## src/rtl/axis_fifo_pkg.sv

```systemverilog
// Shared types and helpers for the AXI4-Stream FIFO write-side ingress stage.
package axis_fifo_pkg;

  localparam int FIFO_WIDTH_DEF = 32;
  localparam int TLAST_BIT      = FIFO_WIDTH_DEF;

  typedef enum logic [1:0] {EMPTY, ONE, TWO} buf_state_t;

  function automatic logic [FIFO_WIDTH_DEF:0] pack_word(
    input logic [FIFO_WIDTH_DEF-1:0] tdata,
    input logic                      tlast
  );
    logic [FIFO_WIDTH_DEF:0] w;
    w                       = '0;
    w[TLAST_BIT]            = tlast;
    w[FIFO_WIDTH_DEF-1:0]   = tdata;
    return w;
  endfunction

endpackage

```

## src/rtl/axis_skid_buf.sv

```systemverilog
// Two-entry skid buffer with registered ready; the head drains into the FIFO
// write port whenever the write-pointer logic is not full.
module axis_skid_buf
  import axis_fifo_pkg::*;
#(
  parameter int W = 33
) (
  input  logic         clk_i,
  input  logic         rst_i,
  input  logic [W-1:0] in_data_i,
  input  logic         in_valid_i,
  output logic         in_ready_o,
  input  logic         full_i,
  output logic         wr_en_o,
  output logic [W-1:0] out_data_o
);

  buf_state_t   state_q, state_d;
  logic [W-1:0] head_q, head_d;
  logic [W-1:0] tail_q, tail_d;
  logic         rdy_q, rdy_d;
  logic         accept, pop;

  assign accept = in_valid_i & rdy_q;
  assign pop    = (state_q != EMPTY) & ~full_i;

  always_comb begin
    state_d = state_q;
    head_d  = head_q;
    tail_d  = tail_q;
    unique case (state_q)
      EMPTY: if (accept) begin
        head_d  = in_data_i;
        state_d = ONE;
      end
      ONE: begin
        if (accept && pop) begin
          head_d = in_data_i;
        end else if (accept) begin
          tail_d  = in_data_i;
          state_d = TWO;
        end else if (pop) begin
          state_d = EMPTY;
        end
      end
      // ready is low while in TWO, so only a pop can happen here
      TWO: if (pop) begin
        head_d  = tail_q;
        state_d = ONE;
      end
      default: state_d = EMPTY;
    endcase
    rdy_d = (state_d != TWO);
  end

  always_ff @(posedge clk_i) begin
    if (rst_i) begin
      state_q <= EMPTY;
      head_q  <= '0;
      tail_q  <= '0;
      rdy_q   <= 1'b0;
    end else begin
      state_q <= state_d;
      head_q  <= head_d;
      tail_q  <= tail_d;
      rdy_q   <= rdy_d;
    end
  end

  assign in_ready_o = rdy_q;
  assign wr_en_o    = pop;
  assign out_data_o = (state_q == EMPTY) ? '0 : head_q;

endmodule

```

## src/rtl/axis_fifo_wr_if.sv

```systemverilog
// AXI4-Stream slave ingress to the FIFO write side: packs tlast above tdata,
// tracks packet framing, and with AXIS_WR_STATS_EN defined adds beat/packet counters.
module axis_fifo_wr_if
  import axis_fifo_pkg::*;
#(
  parameter int FIFO_WIDTH = 32,
  parameter int CNT_WIDTH  = 16
) (
  input  logic                  w_clk,
  input  logic                  rst,
  input  logic [FIFO_WIDTH-1:0] s_axis_tdata,
  input  logic                  s_axis_tvalid,
  input  logic                  s_axis_tlast,
  output logic                  s_axis_tready,
  input  logic                  full,
  output logic                  wr_en,
  output logic [FIFO_WIDTH:0]   w_data,
  output logic                  pkt_open
`ifdef AXIS_WR_STATS_EN
  ,
  output logic [CNT_WIDTH-1:0]  beat_cnt,
  output logic [CNT_WIDTH-1:0]  pkt_cnt
`endif
);

  logic [FIFO_WIDTH:0] in_word;
  logic                accept;
  logic                pkt_open_q;

  generate
    if (FIFO_WIDTH == FIFO_WIDTH_DEF) begin : g_pack_fn
      assign in_word = pack_word(s_axis_tdata, s_axis_tlast);
    end else begin : g_pack_cat
      assign in_word = {s_axis_tlast, s_axis_tdata};
    end
  endgenerate

  axis_skid_buf #(.W(FIFO_WIDTH + 1)) u_skid (
    .clk_i      (w_clk),
    .rst_i      (rst),
    .in_data_i  (in_word),
    .in_valid_i (s_axis_tvalid),
    .in_ready_o (s_axis_tready),
    .full_i     (full),
    .wr_en_o    (wr_en),
    .out_data_o (w_data)
  );

  assign accept = s_axis_tvalid & s_axis_tready;

  always_ff @(posedge w_clk) begin
    if (rst)         pkt_open_q <= 1'b0;
    else if (accept) pkt_open_q <= ~s_axis_tlast;
  end

  assign pkt_open = pkt_open_q;

`ifdef AXIS_WR_STATS_EN
  logic [CNT_WIDTH-1:0] beat_cnt_q, pkt_cnt_q;

  always_ff @(posedge w_clk) begin
    if (rst) begin
      beat_cnt_q <= '0;
      pkt_cnt_q  <= '0;
    end else if (accept) begin
      beat_cnt_q <= beat_cnt_q + 1'b1;
      if (s_axis_tlast) pkt_cnt_q <= pkt_cnt_q + 1'b1;
    end
  end

  assign beat_cnt = beat_cnt_q;
  assign pkt_cnt  = pkt_cnt_q;
`endif

endmodule

```

## config.mk

```make
export PLATFORM = asap7
export DESIGN_NAME = axis_fifo_wr_if
export DESIGN_NICKNAME = d
export VERILOG_FILES = /design/src/rtl/axis_fifo_pkg.sv /design/src/rtl/axis_skid_buf.sv /design/src/rtl/axis_fifo_wr_if.sv
export SDC_FILE = /design/constraint.sdc
export NUM_CORES = 1
export LEC_CHECK = 0
export ABC_AREA = 1
export BUFFER_PORTS_ARGS = -buffer_cell BUFx3_ASAP7_75t_R
export CAP_MARGIN = 20
export CORE_ASPECT_RATIO = 0.5
export CORE_MARGIN = 1.5
export CORE_UTILIZATION = 47
export CORNER = BC
export DETAILED_ROUTE_END_ITERATION = 8
export MAX_ROUTING_LAYER = M5
export PLACE_DENSITY = 0.73
export SETUP_SLACK_MARGIN = 10.0
export SYNTH_ARGS = -nofsm -noshare
export SYNTH_HDL_FRONTEND = slang
export SYNTH_SLANG_ARGS = --single-unit
```

## constraint.sdc

```tcl
# times in ps, capacitances in fF
create_clock -name w_clk -period 220 [get_ports w_clk]
set_input_delay 22 -clock w_clk [delete_from_list [all_inputs] [get_ports w_clk]]
set_output_delay 22 -clock w_clk [all_outputs]
set_load 1 [all_outputs]
```

==> results of run 1 <==
-- repair_timing --
item                                    in CTS  in global routing
gates resized for setup                      4                  0
hold endpoints to repair                    48                  7
hold buffers                                37                  7
setup buffers                                2                  0
endpoints found under the setup margin      24                  0
-- through the flow --
step,cell area (sq um),utilization [%]
after global routing,69.2,58.2
after detailed placement,64.1,53.9
final,69.2,58.2
after global placement,64.1,53.9
after floorplan,58.2,-
after CTS,68.7,57.8
-- final timing paths --
check / start / endpoint / slack (ps)
setup reg to reg: u_skid.state_q[0] / u_skid.head_q[7] / 28
setup / recovery: u_skid.state_q[1] / w_data[7] / 18
hold reg to reg: u_skid.tail_q[30] / u_skid.head_q[30] / 48
hold / removal: s_axis_tdata[1] / u_skid.tail_q[1] / 2
-- cell usage after synthesis, types with 2 or more instances --
library cell	instances
NOR2x2	29
NAND2x2	2
NAND2x1	2
AOI21x1	2
BUFx5	4
INVx2	2
AND2x2	68
OAI21x1	134
DFFHQNx1	70
BUFx4f	5
BUFx6f	4
NOR2x1	74
INVx1	6
BUFx12f	4
BUFx2	17
-- state kept, by name, indices dropped and copies added (netlist names) --
signal	count
u_skid.in_ready_o	1
u_skid.tail_q	33
pkt_open	1
u_skid.head_q	33
u_skid.state_q	2
-- worst max-delay path: stages (launching register included) --
cell      delay, ps
DFFHQNx2         44
AND2x6           26
BUFx10           25
NOR2x1           12
BUFx3            14
-- metal layers --
layer | vias to the layer above | routed length [microns]
M1 | 1603 | -
M5 | 0 | 64
M6 | 0 | 0
M2 | 2068 | 454
M4 | 56 | 65
M3 | 158 | 455
M7 | - | 0
-- power breakdown --
part	internal, mW	switching, mW
sequential	0.511	0.0168
clock	0.167	0.163
combinational	0.119	0.137
total	0.797	0.317
-- layout make-up --
cell class                 count  area (sq um)  share of cell area (%)
clock buffer                  15          1.60                    2.32
inverter                       8         0.394                   0.569
multi-input combinational    315          33.5                    48.4
sequential                    70          20.4                    29.5
tap                           56          1.63                    2.36
timing repair buffer         134          11.6                    16.8
-- kinds of logic after synthesis --
family                 count (synthesis)  share of synthesized area [%]
AOI/OAI and AO/OA                    138                           27.6
and+or+nand+nor                      177                           29.8
buffers and inverters                 43                           7.54
DFF                                   70                           35.1
==> run summary, run 1 <==
Status: complete, no violations
CTS tree: built
Ys async rst share: 0%
Sink Count: 70
IO Port Bufs: 72
Synth Area per Inst: 0.136 sq um
Crit path required time: 198 ps
Vias in the first global route: 3847
Yosys top cell by area: DFFHQNx1
Drt wl/cell: 1.74 microns
WHS Path Cells: 4
GR peak layer: M2
Placed cells: 537
Via density: 6.50
Total grt overflow: 0
Finished Layout Cells: 598
Synth area leaders: DFFHQNx1, OAI21x1, NOR2x1
Post-route ant nets: 0
M4 usage: 2.35%
Synth Warn #: 1
CTS Buffer Depth: 2
Die Y: 10.9 microns
First-pass GRT wire length: 1780 microns
# rows: 28
Number of DRC markers in iteration 0: 20
# setup viols final: 0
Clk root buf: BUFx4
Share of the synthesized area in the top cell type: 35.1%
Mapped Area: 58.2 sq um
IO Count: 73
Pins Over Slew Limit: 0
Total die area: 204 sq um
Worst vdd ir: 5.21 mV
Fmax: 4940 MHz
CP Data Arrival Time: 180 ps
CTS Buf Count: 9
PwrDens: 16100 nW/um^2
DP HPWL: 739 microns
Synth Flop Type: DFFHQNx1
Vias: 3885
Most common cell after layout, fill and taps aside: OAI21x1
Worst hold slack: 1.55 ps
RSZ-0062 raised after global routing: no
Leakage: 42.7 nW
GRT Total Usage: 8.64%
Max_slew headroom: 71.9%
Worst Path Max Fanout: 24
Tightest Pin Transition: 89.8 ps
Pre-CTS setup slack: 35.4 ps
Chip width: 18.7 microns
Largest net degree at the start of global routing: 49
Core ar.: 119 sq um
Drt first pass iters: 3
Cells after synthesis: 428
DRC errors left: 0
Final Hold Fails: 0
Startpoint Class: register
Share of layout cells above drive strength 1: 47.2%
Worst min path class: in2reg
Register area share after synthesis: 35.1%
Fin Setup TNS: 0 ps
Register-to-Register Path Depth: 7
Synth Register Bits: 70
Total power: 1.11 mW
Max-Cap Viols: 0
DRT Wirelength: 1040 microns
Clk slew on worst S/H paths: 16 ps
GPL Wtd Cong: 0.556
P&R area growth vs syn: 18.8%
WS Path Type: reg2out
Commonest non-fill, non-tap cells in the layout: OAI21x1, BUFx3, NOR2x1, AND2x2, DFFHQNx1
Final nets: 575
Fill cells: 634
Fin worst setup slack: 17.7 ps
Minimum clock period: 202 ps
Initial Util: 49.0%
GRT M3 Usage: 11.6%
ANT cells: 0
Syn nets: 465
Critical path capture point type: output port
Synth unique cells: 20
Fin crit share: 92.0%
Clock latency on the worst-skew pair: 46 ps
M2 GRT Util: 15.8%
Clock Skew: 2.31 ps
Htree depth: 3
No activity file was read; power rests on OpenSTA's default activity.
==> inputs of run 2 (changes only) <==
--- a/config.mk
+++ b/config.mk
@@ -18,4 +18,6 @@
 export SETUP_SLACK_MARGIN = 10.0
 export SYNTH_ARGS = -nofsm -noshare
 export SYNTH_HDL_FRONTEND = slang
+export SYNTH_HIERARCHICAL = 1
+export SYNTH_MINIMUM_KEEP_SIZE = 0
 export SYNTH_SLANG_ARGS = --single-unit
==> run 2 against run 1 <==
Against the previous run: worst hold slack improved by 0.25 ps; combinational power fell by 13%; area after synthesis fell by 0.73%; maximum frequency barely moved; die area fell by 0.57%; clock skew fell by 0.19 ps; final cell count rose by 8.0%; clock power rose by 32%; critical endpoint is now w_data[12]; largest cell class unchanged; highest routed layer unchanged.
==> run summary, run 2 <==
Status: complete, no violations (unchanged)
Synth unique cells: 20 (unchanged)
Share of the synthesized area in the top cell type: 35.3% (was 35.1%)
Crit path required time: 198 ps (about the same)
Synth Warn #: 33 (was 1)
Commonest non-fill, non-tap cells in the layout: NOR2x1, OAI21x1, BUFx3, DFFHQNx1, BUFx2 (was OAI21x1, BUFx3, NOR2x1, AND2x2, DFFHQNx1)
Via density: 5.92 (was 6.50)
Post-route cell area: 71.3 sq um (was 69.2 sq um)
Critical path capture point type: output port (unchanged)
Crit path max-delay cell type: DFFHQNx2 (unchanged)
Clock Skew: 2.11 ps (was 2.31 ps)
Synth area leaders: DFFHQNx1, OAI21x1, NOR2x1 (unchanged)
Vias in the first global route: 3704 (was 3847)
Worst min path class: in2reg (unchanged)
DP HPWL: 713 microns (was 739 microns)
Drt first pass iters: 3 (unchanged)
Syn nets: 497 (was 465)
Finished Layout Cells: 646 (was 598)
CTS Buf Count: 9 (unchanged)
Synth Flop Type: DFFHQNx1 (unchanged)
ANT cells: 0 (unchanged)
Die Y: 10.8 microns (was 10.9 microns)
Clk root buf: BUFx4 (unchanged)
Core ar.: 118 sq um (was 119 sq um)
Startpoint Class: register (unchanged)
WS Path Type: reg2out (unchanged)
Final nets: 622 (was 575)
Clk slew on worst S/H paths: 17 ps (was 16 ps)
IO Port Bufs: 72 (unchanged)
Regs by FF count: u_skid/head_q: 33 flops, u_skid/tail_q: 33 flops, u_skid/state_q: 2 flops (was u_skid.head_q: 33 flops, u_skid.tail_q: 33 flops, u_skid.state_q: 2 flops)
Drt wl/cell: 1.51 microns (was 1.74 microns)
Family with the most delay on the worst path: flip-flops (unchanged)
Worst path bufs/invs: 2 (unchanged)
Total power: 1.18 mW (was 1.11 mW)
Max-Cap Viols: 0 (unchanged)
DRT Wirelength: 977 microns (was 1040 microns)
DRC errors left: 0 (unchanged)
GRT M3 Usage: 11.0% (was 11.6%)
# rows: 28 (unchanged)
Worst Path Max Fanout: 14 (was 24)
Total die area: 203 sq um (was 204 sq um)
Post-route ant nets: 0 (unchanged)
Pins Over Slew Limit: 0 (unchanged)
Final Hold Fails: 0 (unchanged)
M2 GRT Util: 14.3% (was 15.8%)
P&R area growth vs syn: 23.3% (was 18.8%)
GRT Total Usage: 8.01% (was 8.64%)
# setup viols final: 0 (unchanged)
Dpl cell area: 64.6 sq um (was 64.1 sq um)
PwrDens: 16600 nW/um^2 (was 16100 nW/um^2)
Most common cell after layout, fill and taps aside: NOR2x1 (was OAI21x1)
Placed cells: 572 (was 537)
Number of DRC markers in iteration 0: 78 (was 20)
CP max stage delay: 51 ps (was 44 ps)
Tightest Pin Transition: 95.0 ps (was 89.8 ps)
Register area share after synthesis: 35.3% (was 35.1%)
Largest net degree at the start of global routing: 60 (was 49)
Cells after synthesis: 460 (was 428)
Synth Area per Inst: 0.126 sq um (was 0.136 sq um)
Chip width: 18.7 microns (about the same)
Top-count cell post-synth: NOR2x1 (was OAI21x1)
GR peak layer: M2 (unchanged)
Share of layout cells above drive strength 1: 38.8% (was 47.2%)
Worst vdd ir: 7.44 mV (was 5.21 mV)
Synth Register Bits: 70 (unchanged)
Worst hold slack: 1.80 ps (was 1.55 ps)
M4 usage: 2.43% (was 2.35%)
Crit-path cells: AND2x4 -> BUFx6f -> NOR2x1 -> BUFx3 (was AND2x6 -> BUFx10 -> NOR2x1 -> BUFx3)
CTS tree: built (unchanged)
Fill cells: 656 (was 634)
Yosys top cell by area: DFFHQNx1 (unchanged)
CTS Buffer Depth: 2 (unchanged)
Post-route core utilization: 60.2% (was 58.2%)
IO Count: 73 (unchanged)
CP Data Arrival Time: 180 ps (about the same)
Initial Util: 48.8% (was 49.0%)
Vias: 3824 (was 3885)
Total grt overflow: 0 (unchanged)
Pre-CTS setup slack: 41.9 ps (was 35.4 ps)
Ys async rst share: 0% (unchanged)
Fmax: 4940 MHz (about the same)
Synth top cells by count: NOR2x1, OAI21x1, DFFHQNx1, INVx1, AND2x2 (was OAI21x1, NOR2x1, DFFHQNx1, AND2x2, NOR2x2)
First-pass GRT wire length: 1640 microns (was 1780 microns)
GPL Wtd Cong: 0.582 (was 0.556)
Mapped Area: 57.8 sq um (was 58.2 sq um)
Minimum clock period: 202 ps (about the same)
Fin Setup TNS: 0 ps (unchanged)
Clock latency on the worst-skew pair: 46 ps (about the same)
Leakage: 44.0 nW (was 42.7 nW)
Sink Count: 70 (unchanged)
Fin worst setup slack: 17.6 ps (was 17.7 ps)
Fin crit share: 92.0% (about the same)
Htree depth: 3 (unchanged)
Max_slew headroom: 70.3% (was 71.9%)
RSZ-0062 raised after global routing: no (unchanged)
## run 2: cell count changes in the layout (fill, tap and decap cells not counted), sizes merged, moves of 8 or more
cell / change
AND2: -33
BUF: +8
INV: +38
NAND2: +32
NOR2: +35
OAI21: -33
## run 2: layout make-up
type / instances / area (sq um) / area share, %
Multi-Input combinational cell: 317 / 32.4 / 45.5
Sequential cell: 70 / 20.4 / 28.7
Timing Repair Buffer: 144 / 12.5 / 17.5
Clock buffer: 13 / 2.06 / 2.89
Inverter: 43 / 2.00 / 2.80
Tap cell: 56 / 1.63 / 2.29
Clock inverter: 3 / 0.219 / 0.307
## run 2: layer usage
layer  vias to the layer above  wire (microns)
M2                        1967             426
M4                          49              71
M1                        1668               -
M6                           0               0
M5                           0              50
M3                         140             430
M7                           -               0
## run 2: power by group
group	internal, mW	switching, mW
clock	0.256	0.180
sequential	0.508	0.0160
combinational	0.0988	0.125
## run 2: final timing paths
kind / cells after the start / slack [ps] / end / from
max: 4 / 18 / w_data[12] / u_skid/state_q[1]
min: 4 / 2 / u_skid/tail_q[22] / s_axis_tdata[22]
max reg2reg: 7 / 28 / u_skid/head_q[8] / u_skid/state_q[0]
min reg2reg: 3 / 48 / u_skid/head_q[19] / u_skid/tail_q[19]
## run 2: cells by family after synthesis
family / after synthesis / share of synthesized area, %
compound gates: 104 / 21.0
buf+inv: 73 / 8.65
flops: 70 / 35.3
simple gates: 213 / 35.0
## run 2: worst register-to-register path, delay by kind of cell, from the launching register on
family | cells | stage delay (ps)
compound gates | 1 | 9
buf+inv | 2 | 45
flops | 1 | 49
simple gates | 4 | 81
## run 2: what timing repair did
item / CTS / global route
endpoints found under the hold margin: 35 / 6
hold buffers: 51 / 6
gates resized for setup: 2 / 1
setup buffers: 0 / 1
setup endpoints to repair: 25 / 18
==> inputs of run 3 (changes only) <==
==> constraint.sdc (replaced) <==
# times in ps, capacitances in fF
create_clock -name w_clk -period 195 [get_ports w_clk]
set_input_delay 19.5 -clock w_clk [delete_from_list [all_inputs] [get_ports w_clk]]
set_output_delay 19.5 -clock w_clk [all_outputs]
set_load 1 [all_outputs]
==> run 3 against run 2 <==
Against the previous run: sequential share of layout area is 0.45 points lower; global-route usage is 0.45 points higher; cell area is 1.5% higher; via count is 4.3% higher; flip-flop and latch count stayed put; sequential power is 13% higher; clock power is 18% lower; core utilization is 0.91 points higher; die area stayed put; critical path type is now reg2reg.
==> run summary, run 3 (same netlist as run 2, synthesis figures left out) <==
WS Path Type: reg2reg (was reg2out)
IO Count: 73 (unchanged)
Drt first pass iters: 2 (was 3)
Number of DRC markers in iteration 0: 47 (was 78)
Critical path capture point type: register (was output port)
Chip width: 18.7 microns (unchanged)
Worst min path class: in2reg (unchanged)
Total die area: 203 sq um (unchanged)
GRT M3 Usage: 12.1% (was 11.0%)
Most used cell, CP: NOR2x1
Clock latency on the worst-skew pair: 46 ps (about the same)
Reg2reg end: u_skid/head_q[16] (was u_skid/head_q[8])
PwrDens: 16800 nW/um^2 (was 16600 nW/um^2)
# setup viols final: 0 (unchanged)
Status: complete, no violations (unchanged)
GPL Wtd Cong: 0.565 (was 0.582)
Final nets: 639 (was 622)
Int Pwr: 0.866 mW (was 0.863 mW)
Most common cell after layout, fill and taps aside: NOR2x1 (unchanged)
Commonest non-fill, non-tap cells in the layout: NOR2x1, OAI21x1, BUFx3, BUFx2, DFFHQNx1 (was NOR2x1, OAI21x1, BUFx3, DFFHQNx1, BUFx2)
GRT Total Usage: 8.46% (was 8.01%)
Worst path bufs/invs: 3 (was 2)
CTS tree: built (unchanged)
Min-Delay Startpoint: rst (was s_axis_tdata[22])
Startpoint Class: register (unchanged)
Final Hold Fails: 0 (unchanged)
IO Port Bufs: 72 (unchanged)
Fin Setup TNS: 0 ps (unchanged)
Fmax: 5220 MHz
Initial Util: 48.8% (unchanged)
Hold path endpoint: u_skid/head_q[1] (was u_skid/tail_q[22])
Minimum clock period: 192 ps
Part of the power in registers: 48.8% (was 44.3%)
Die Y: 10.8 microns (unchanged)
Regs by FF count: u_skid/head_q: 33 flops, u_skid/tail_q: 33 flops, u_skid/state_q: 2 flops (unchanged)
Share of layout cells above drive strength 1: 40.9% (was 38.8%)
Fin worst setup slack: 3.48 ps (was 17.6 ps)
Drt wl/cell: 1.59 microns (was 1.51 microns)
Worst vdd ir: 4.24 mV (was 7.44 mV)
Crit-path cells: BUFx3 -> INVx2 -> NAND2x2 -> BUFx24 -> NAND2x1 -> OAI21x1 -> NOR2x1 -> NOR2x1 (was AND2x4 -> BUFx6f -> NOR2x1 -> BUFx3)
Clk slew on worst S/H paths: 16 ps (was 17 ps)
Clk root buf: BUFx4 (unchanged)
Largest net degree at the start of global routing: 45 (was 60)
ANT cells: 0 (unchanged)
Clock power share: 29.4% (was 36.8%)
Leakage: 45.1 nW (was 44.0 nW)
Worst Path Max Fanout: 44 (was 14)
M4 usage: 2.24% (was 2.43%)
Switching power: 0.349 mW (was 0.320 mW)
WHS Path Cells: 5 (was 4)
Core ar.: 118 sq um (unchanged)
Total grt overflow: 0 (unchanged)
Fin crit share: 98.2%
R2r setup slk: 3 ps (was 28 ps)
CP Data Arrival Time: 236 ps (was 180 ps)
Via density: 6.03 (was 5.92)
Vias: 3990 (was 3824)
P&R area growth vs syn: 25.2% (was 23.3%)
Sink Count: 70 (unchanged)
RSZ-0062 raised after global routing: yes (was no)
Fill cells: 590 (was 656)
DP HPWL: 715 microns (was 713 microns)
Pins Over Slew Limit: 0 (unchanged)
CP max stage delay: 41 ps (was 51 ps)
Post-route ant nets: 0 (unchanged)
GR peak layer: M2 (unchanged)
Max-Cap Viols: 0 (unchanged)
Family with the most delay on the worst path: simple AND/OR/NAND/NOR gates (was flip-flops)
# rows: 28 (unchanged)
Pre-CTS setup slack: 11.6 ps (was 41.9 ps)
Net Sw Frac: 28.7% (was 27.1%)
Htree depth: 3 (unchanged)
CTS Buffer Depth: 2 (unchanged)
Tightest Pin Transition: 92.6 ps (was 95.0 ps)
DRT Wirelength: 1050 microns (was 977 microns)
Crit path max-delay cell type: DFFHQNx1 (was DFFHQNx2)
First-pass GRT wire length: 1740 microns (was 1640 microns)
Max_slew headroom: 71.1% (was 70.3%)
Vias in the first global route: 3894 (was 3704)
CTS Buf Count: 9 (unchanged)
M2 GRT Util: 15.1% (was 14.3%)
Combinational share of power: 21.8% (was 18.9%)
Clock Skew: 2.79 ps (was 2.11 ps)
DRC errors left: 0 (unchanged)
Crit path required time: 240 ps (was 198 ps)
Reg-to-Reg Start: u_skid/state_q[1] (was u_skid/state_q[0])
Register-to-Register Path Depth: 8 (was 7)
-- run 3: changes by cell type in the layout (fill, tap and decap cells not counted), moves of 2 or more --
cell,delta
BUFx12f,+2
NOR2x1,-4
BUFx4f,+6
BUFx2,+15
BUFx3,+2
NOR2x2,+4
INVx3,-2
BUFx12,-3
BUFx6f,-2
-- run 3: worst max path at each step --
stage                      startpoint                end  slack, ps  depth (start not counted)
finish              u_skid/state_q[1]  u_skid/head_q[16]          3                          8
global route        u_skid/state_q[0]         w_data[14]          5                          4
CTS                 u_skid/state_q[0]         w_data[13]         11                          4
detailed placement  u_skid/state_q[0]   u_skid/tail_q[1]         12                          7
global placement    u_skid/state_q[0]  u_skid/tail_q[16]         13                          7
floorplan           u_skid/state_q[0]  u_skid/tail_q[22]         26                          8
-- run 3: routing by layer --
metal	up-vias	wire length, microns
M1	1701	-
M3	141	479
M6	0	0
M2	2094	463
M4	54	53
M7	-	0
M5	0	53
-- run 3: power groups by stage --
| stage | logic (mW) | registers (mW) | clock network, mW |
|---|---|---|---|
| finish | 0.264 | 0.593 | 0.357 |
| global placement | 0.226 | 0.611 | 0 |
| global route | 0.277 | 0.594 | 0.379 |
| CTS | 0.261 | 0.592 | 0.364 |
| floorplan | 0.174 | 0.610 | 0 |
| detailed placement | 0.227 | 0.612 | 0 |
-- run 3: repair_timing --
action                     4_1_cts  5_1_grt
cloned                           0        1
setup endpoints to repair       34       47
hold endpoints to repair        37        1
gates resized for setup          3        9
hold buffers                    69        1
setup buffers                    2        1
pin swaps                        0        2
-- run 3: layout make-up --
type                            instances  area [sq um]  area share [%]
Inverter                               43          2.01            2.78
Tap cell                               56          1.63            2.26
Clock buffer                           15          1.53            2.12
Sequential cell                        70          20.4            28.2
Timing Repair Buffer                  161          14.1            19.4
Multi-Input combinational cell        317          32.7            45.2
-- run 3: worst min-delay path: stages --
cell and delay [ps]:
BUFx2 10, BUFx3 12, INVx2 9, OAI21x1 6, NOR2x1 6
-- run 3: stage by stage --
stage               area [sq um]  instances  utilization [%]  total power [mW]  hold WS, ps
floorplan                   57.8        460                -             0.783         15.9
global placement            64.7        573             54.7             0.837         30.8
detailed placement          64.7        573             54.7             0.839         30.8
CTS                         71.6        659             60.5              1.22        0.223
global route                72.3        662             61.1              1.25         3.43
finish                      72.3        662             61.1              1.21         5.61
